### src/rtl/rtlola_trace_player.sv
// Trace player: stores up to DEPTH timed input events and replays them into a
// monitor as registered (value, new_input) pulses, with loop, abort and enable freeze.
module rtlola_trace_player #(
  parameter int unsigned NUM_IN  = 3,
  parameter int unsigned DATA_W  = 64,
  parameter int unsigned DEPTH   = 16,
  parameter int unsigned DELTA_W = 32
) (
  input  logic                     clk,
  input  logic                     rst,
  input  logic                     en,
  input  logic                     load_valid,
  output logic                     load_ready,
  input  logic [DELTA_W-1:0]       load_delta,
  input  logic [NUM_IN-1:0]        load_mask,
  input  logic [NUM_IN*DATA_W-1:0] load_data,
  input  logic                     start,
  input  logic                     loop_en,
  input  logic                     abort,
  input  logic                     clear,
  output logic [NUM_IN*DATA_W-1:0] input_data,
  output logic [NUM_IN-1:0]        new_input,
  output logic                     busy,
  output logic                     done,
  output logic [15:0]              ev_count
);

  localparam int unsigned PTR_W = $clog2(DEPTH);
  localparam int unsigned CNT_W = PTR_W + 1;
  localparam int unsigned DAT_W = NUM_IN * DATA_W;

  typedef enum logic [1:0] {
    S_IDLE = 2'd0,
    S_WAIT = 2'd1,
    S_FIRE = 2'd2,
    S_DONE = 2'd3
  } state_t;

  state_t             state_q, state_d;
  logic [CNT_W-1:0]   count_q, count_d;
  logic [PTR_W-1:0]   rd_ptr_q, rd_ptr_d;
  logic [DELTA_W-1:0] gap_q, gap_d;
  logic [15:0]        ev_count_q, ev_count_d;
  logic [NUM_IN-1:0]  new_input_q;
  logic [DAT_W-1:0]   input_data_q;
  logic               busy_q;
  logic               done_q;

  logic [DELTA_W-1:0] mem_delta_q [DEPTH];
  logic [NUM_IN-1:0]  mem_mask_q  [DEPTH];
  logic [DAT_W-1:0]   mem_data_q  [DEPTH];

  logic               mem_we_c;
  logic               fire_c;
  logic               last_c;
  logic               start_ok_c;
  logic [PTR_W-1:0]   nxt_ptr_c;
  logic [DAT_W-1:0]   fire_data_c;

  assign load_ready = (state_q == S_IDLE) && (count_q < CNT_W'(DEPTH)) && !start;
  assign start_ok_c = start && en;
  assign last_c     = (CNT_W'(rd_ptr_q) == (count_q - CNT_W'(1)));
  assign nxt_ptr_c  = rd_ptr_q + PTR_W'(1);

  // Trace RAM: no reset, entries appended at the current fill level.
  always_ff @(posedge clk) begin
    if (mem_we_c) begin
      mem_delta_q[count_q[PTR_W-1:0]] <= load_delta;
      mem_mask_q[count_q[PTR_W-1:0]]  <= load_mask;
      mem_data_q[count_q[PTR_W-1:0]]  <= load_data;
    end
  end

  // Channel values of the current entry, zeroed where the mask bit is clear.
  always_comb begin
    fire_data_c = '0;
    for (int i = 0; i < int'(NUM_IN); i++) begin
      if (mem_mask_q[rd_ptr_q][i]) begin
        fire_data_c[i*DATA_W +: DATA_W] = mem_data_q[rd_ptr_q][i*DATA_W +: DATA_W];
      end
    end
  end

  always_ff @(posedge clk or posedge rst) begin
    if (rst) begin
      state_q      <= S_IDLE;
      count_q      <= '0;
      rd_ptr_q     <= '0;
      gap_q        <= '0;
      ev_count_q   <= '0;
      new_input_q  <= '0;
      input_data_q <= '0;
      busy_q       <= 1'b0;
      done_q       <= 1'b0;
    end else begin
      state_q      <= state_d;
      count_q      <= count_d;
      rd_ptr_q     <= rd_ptr_d;
      gap_q        <= gap_d;
      ev_count_q   <= ev_count_d;
      // Outputs are loaded on entry to a state so pulses line up with FIRE.
      new_input_q  <= fire_c ? mem_mask_q[rd_ptr_q] : '0;
      input_data_q <= fire_c ? fire_data_c : '0;
      busy_q       <= (state_d == S_WAIT) || (state_d == S_FIRE);
      done_q       <= (state_d == S_DONE);
    end
  end

  // Next state; abort beats clear beats start beats load.
  always_comb begin
    state_d    = state_q;
    count_d    = count_q;
    rd_ptr_d   = rd_ptr_q;
    gap_d      = gap_q;
    ev_count_d = ev_count_q;
    mem_we_c   = 1'b0;
    fire_c     = 1'b0;
    if (abort) begin
      state_d = S_IDLE;
    end else begin
      case (state_q)
        S_IDLE, S_DONE: begin
          if (clear) begin
            count_d = '0;
            state_d = S_IDLE;
          end else if (start_ok_c) begin
            ev_count_d = '0;
            rd_ptr_d   = '0;
            if (count_q == '0) begin
              state_d = S_DONE;
            end else begin
              gap_d   = mem_delta_q[0];
              state_d = S_WAIT;
            end
          end else if (load_valid && load_ready) begin
            mem_we_c = 1'b1;
            count_d  = count_q + CNT_W'(1);
          end
        end
        S_WAIT: begin
          if (en) begin
            if (gap_q == '0) begin
              fire_c  = 1'b1;
              state_d = S_FIRE;
              if ((mem_mask_q[rd_ptr_q] != '0) && (ev_count_q != 16'hFFFF)) begin
                ev_count_d = ev_count_q + 16'd1;
              end
            end else begin
              gap_d = gap_q - DELTA_W'(1);
            end
          end
        end
        S_FIRE: begin
          if (last_c) begin
            if (loop_en) begin
              rd_ptr_d = '0;
              gap_d    = mem_delta_q[0];
              state_d  = S_WAIT;
            end else begin
              state_d = S_DONE;
            end
          end else begin
            rd_ptr_d = nxt_ptr_c;
            gap_d    = mem_delta_q[nxt_ptr_c];
            state_d  = S_WAIT;
          end
        end
        default: state_d = S_IDLE;
      endcase
    end
  end

  assign input_data = input_data_q;
  assign new_input  = new_input_q;
  assign busy       = busy_q;
  assign done       = done_q;
  assign ev_count   = ev_count_q;

endmodule

### config.mk
export PLATFORM = ihp-sg13g2
export DESIGN_NAME = rtlola_trace_player
export DESIGN_NICKNAME = d
export VERILOG_FILES = /design/src/rtl/rtlola_trace_player.sv
export SDC_FILE = /design/constraint.sdc
export NUM_CORES = 2
export LEC_CHECK = 0
export BUFFER_PORTS_ARGS = -buffer_cell sg13g2_buf_2
export CORE_AREA = 22 22 939 667
export DETAILED_ROUTE_END_ITERATION = 12
export DIE_AREA = 0 0 961 689
export GPL_ROUTABILITY_DRIVEN = 1
export HOLD_SLACK_MARGIN = 0.06
export PLACE_DENSITY = 0.81
export SLEW_MARGIN = 30
export SYNTH_ARGS = -nofsm -noshare
export SYNTH_HDL_FRONTEND = slang
export SYNTH_SLANG_ARGS = --single-unit
### constraint.sdc
create_clock -name clk -period 8.6 [get_ports clk]
set_input_delay 1.72 -clock clk [delete_from_list [all_inputs] [get_ports clk]]
set_output_delay 1.72 -clock clk [all_outputs]
set_load 0.02 [all_outputs]
==> impl_metrics.yaml <==
outcome:
  outcome: "finished with violations"
  violations: "fanout limit"
floorplanning:
  initial_core_util_pct: 54.7
  die_h_um: 689
  n_tap_cell: 0
  placementRows: 170
  die-area_um2: 662000
  core_area_um2: 589000
  ios: 449
  die_width_um: 961
routing:
  avgViaCountPerCell: 6.12
  drt_wl_total_mm: 596
  drt_iter0_markers: 4213
  drc: 0
  ant_nets: 0
  avgRoutedWirePerCell_um: 37.6
  firstDrtPassIters: 6
  vias: 97075
global_routing:
  grt_max_degree: 17
  grt_pass1_vias: 108801
  groute.usage.overall_pct: 11.2
  grt_pass1_wl_mm: 878
  antenna_found_initial: 28
  grt.overflow.total: 0
timing:
  finalSetupTns_ns: 0
  min_period_over_period_pct: 52.8
  rsz0062_at_grt: "false"
  relSlewSlack_pct: 65.6
  setup_viol: 0
  skew_ns: 0.0281
  drv_slew: 0
  tightest_slew_ns: 0.863
  timing.fmax_mhz: 220
  drv_fanout: 8
  finalHoldViolations: 0
  min_period_ns: 4.54
logic_synthesis:
  synth.most_common_cell: "dfrbpq_1"
  ys_top_cells_by_area: "dfrbpq_1 (59%), mux2_1 (21%), mux4_1 (13%)"
  synth_top_cell_by_area: "dfrbpq_1"
  yosysSeqAreaShare_pct: 59.1
  syn_avg_cell_area_um2: 29.6
  syn_inst: 10874
  ys_warn_count: 1
  syn_area_um2: 322000
  ys_top_cells_by_count: "dfrbpq_1 (3888), mux2_1 (3675), mux4_1 (1076)"
  synth_seq_cells: 3888
  synth_ff_type: "dfrbpq_1"
  ys_types: 36
  synth_top_area_share_pct: 59.1
placed_design:
  place_congestion: 0.477
  portBuffers: 448
  hpwl_mm: 446
final_layout:
  fin_util_pct: 64.3
  layout.nets: 16067
  syn_to_final_growth_pct: 17.5
  final_layout_size_suffix_gt1_share_pct: 8.00
power_and_ir_drop:
  ir_worst_vdd_uv: 4680
  leakagePower_nw: 16100
  p_sw_mw: 7.75
  p_clk_share_pct: 34.1
  powerDensity_nw_per_um2: 128
  seqPwrFrac_pct: 57.7
  p_comb_share_pct: 8.2
  switching_share_pct: 16.0
  internal_power_mw: 40.7
clocking:
  postCtsSetupBuffers: 0
  cts_hold_buf: 0
  post_cts_resized: 0
  worst_skew_pair.late_latency_ns: 0.51
  cts_buffers: 624
  path_clk_slew_ns: 0.02
  tritoncts: "done"
  clock-sinks: 3888
  clock_path_buffers: 4
  cts-root-buf: "buf_16"
  h-tree-depth: 7
setup_path:
  critPathSlowestCell: "nand3_1"
  critPathKind: "in -> reg"
  critPathMaxStageDelay_ns: 0.52
  crit_top_cell: "buf_1"
  endpoint_kind: "register"
  arrival_ns: 4.92
  crit_required_ns: 8.98
  crit_chain: "buf_2 -> nand3b_1 -> nand3b_1 -> nor3_2 -> nor2b_2 -> nand3_1 -> buf_1 -> buf_1 -> buf_1 -> buf_1 -> buf_1 -> mux2_1"
  cp_max_fo: 8
  cp-start-kind: "input port"
hold_path:
  hold_class: "reg -> reg"
flow_run:
  cap_viol_max_count: 0
## worst paths after layout
kind                               startpoint             endpoint  slack [ns]  depth (start not counted)
hold / removal             mem_data_q[5][106]   mem_data_q[5][106]        0.31                          1
hold reg to reg            mem_data_q[5][106]   mem_data_q[5][106]        0.31                          1
setup / recovery                        clear  mem_data_q[12][119]        4.06                         12
setup reg to reg                  rd_ptr_q[0]       input_data[39]        4.14                         14
min in group asynchronous                 rst      input_data[106]        1.84                          2
max in group asynchronous                 rst       input_data[68]        5.29                          7
## state kept, by name, summed over array words and instances, names as in the netlist
name and cells:
mem_data_q 3072, count_q 5, done 1, busy 1, rd_ptr_q 4, gap_q 32
input_data 192, new_input 3, state_q 2, mem_mask_q 48, ev_count 16, mem_delta_q 512
## layout make-up
cell class              count  area [um^2]
inverters                  35          191
flip-flops and latches   3888       190000
multi-input cells        5636       117000
clock buffers             650        29500
fillers                 24802       210000
tie cells                3632        26400
diodes                      4         21.8
clock inverters             1         7.26
repair buffers           2015        15500
## power groups by stage
stage,registers [mW],logic (mW),clock network (mW)
detailed placement,28.1,3.92,0
global placement,28.1,3.87,0
floorplan,27.8,3.29,0
CTS,28.0,3.96,16.5
finish,28.0,4.00,16.5
global route,28.1,4.27,17.1
## kinds of logic after synthesis
kind of cell           synth area share, %
other                              0.00225
XOR/XNOR                            0.0585
AO/OA/AOI/OAI                        0.911
AND/OR/NAND/NOR                       1.86
multiplexers                          33.4
buffers and inverters                 4.69
flip-flops                            59.1
## critical path, delay by kind of cell
kind	cells	cell delay, ns
buffers and inverters	6	1.60
muxes	1	0.18
and+or+nand+nor	5	1.40
## routing by layer
metal / up-vias / track usage (%) / wire, um
Metal1: 50608 / - / -
Metal2: 45556 / 25.2 / 303000
Metal3: 874 / 19.8 / 287000
Metal4: 37 / 0.129 / 6690
Metal5: - / 0.0136 / 472
## through the flow
stage / cell area [um^2] / worst slack (ns) / hold WS (ns) / total power, mW / instances
5_1_grt: 379000 / 3.87 / 0.320 / 49.5 / 15860
2_1_floorplan: 349000 / 2.35 / 0.290 / 31.1 / 14505
3_5_place_dp: 349000 / 3.53 / 0.305 / 32.1 / 15206
3_3_place_gp: 349000 / 3.57 / 0.302 / 32.0 / 15206
6_report: 379000 / 4.06 / 0.313 / 48.5 / 15861
4_1_cts: 379000 / 4.10 / 0.313 / 48.4 / 15857
## placed cells by master (no fill, tap or decap), drive strengths merged
cell type / count
nand4: 14
nand2b: 38
nand3b: 12
mux4: 1076
buf: 2665
nor3: 28
dfrbpq: 3888
a22oi: 48
nand3: 73
or3: 9
xor2: 5
o21ai: 98
and2: 27
antennanp: 4
or2: 11
tiehi: 3632
nor2b: 221
or4: 9
and4: 2
inv: 36
and3: 1
xnor2: 8
nor2: 54
nor4: 18
a21oi: 52
a21o: 35
nand2: 80
a221oi: 42
mux2: 3675
Note: power is estimated with default switching activity, not from simulation.
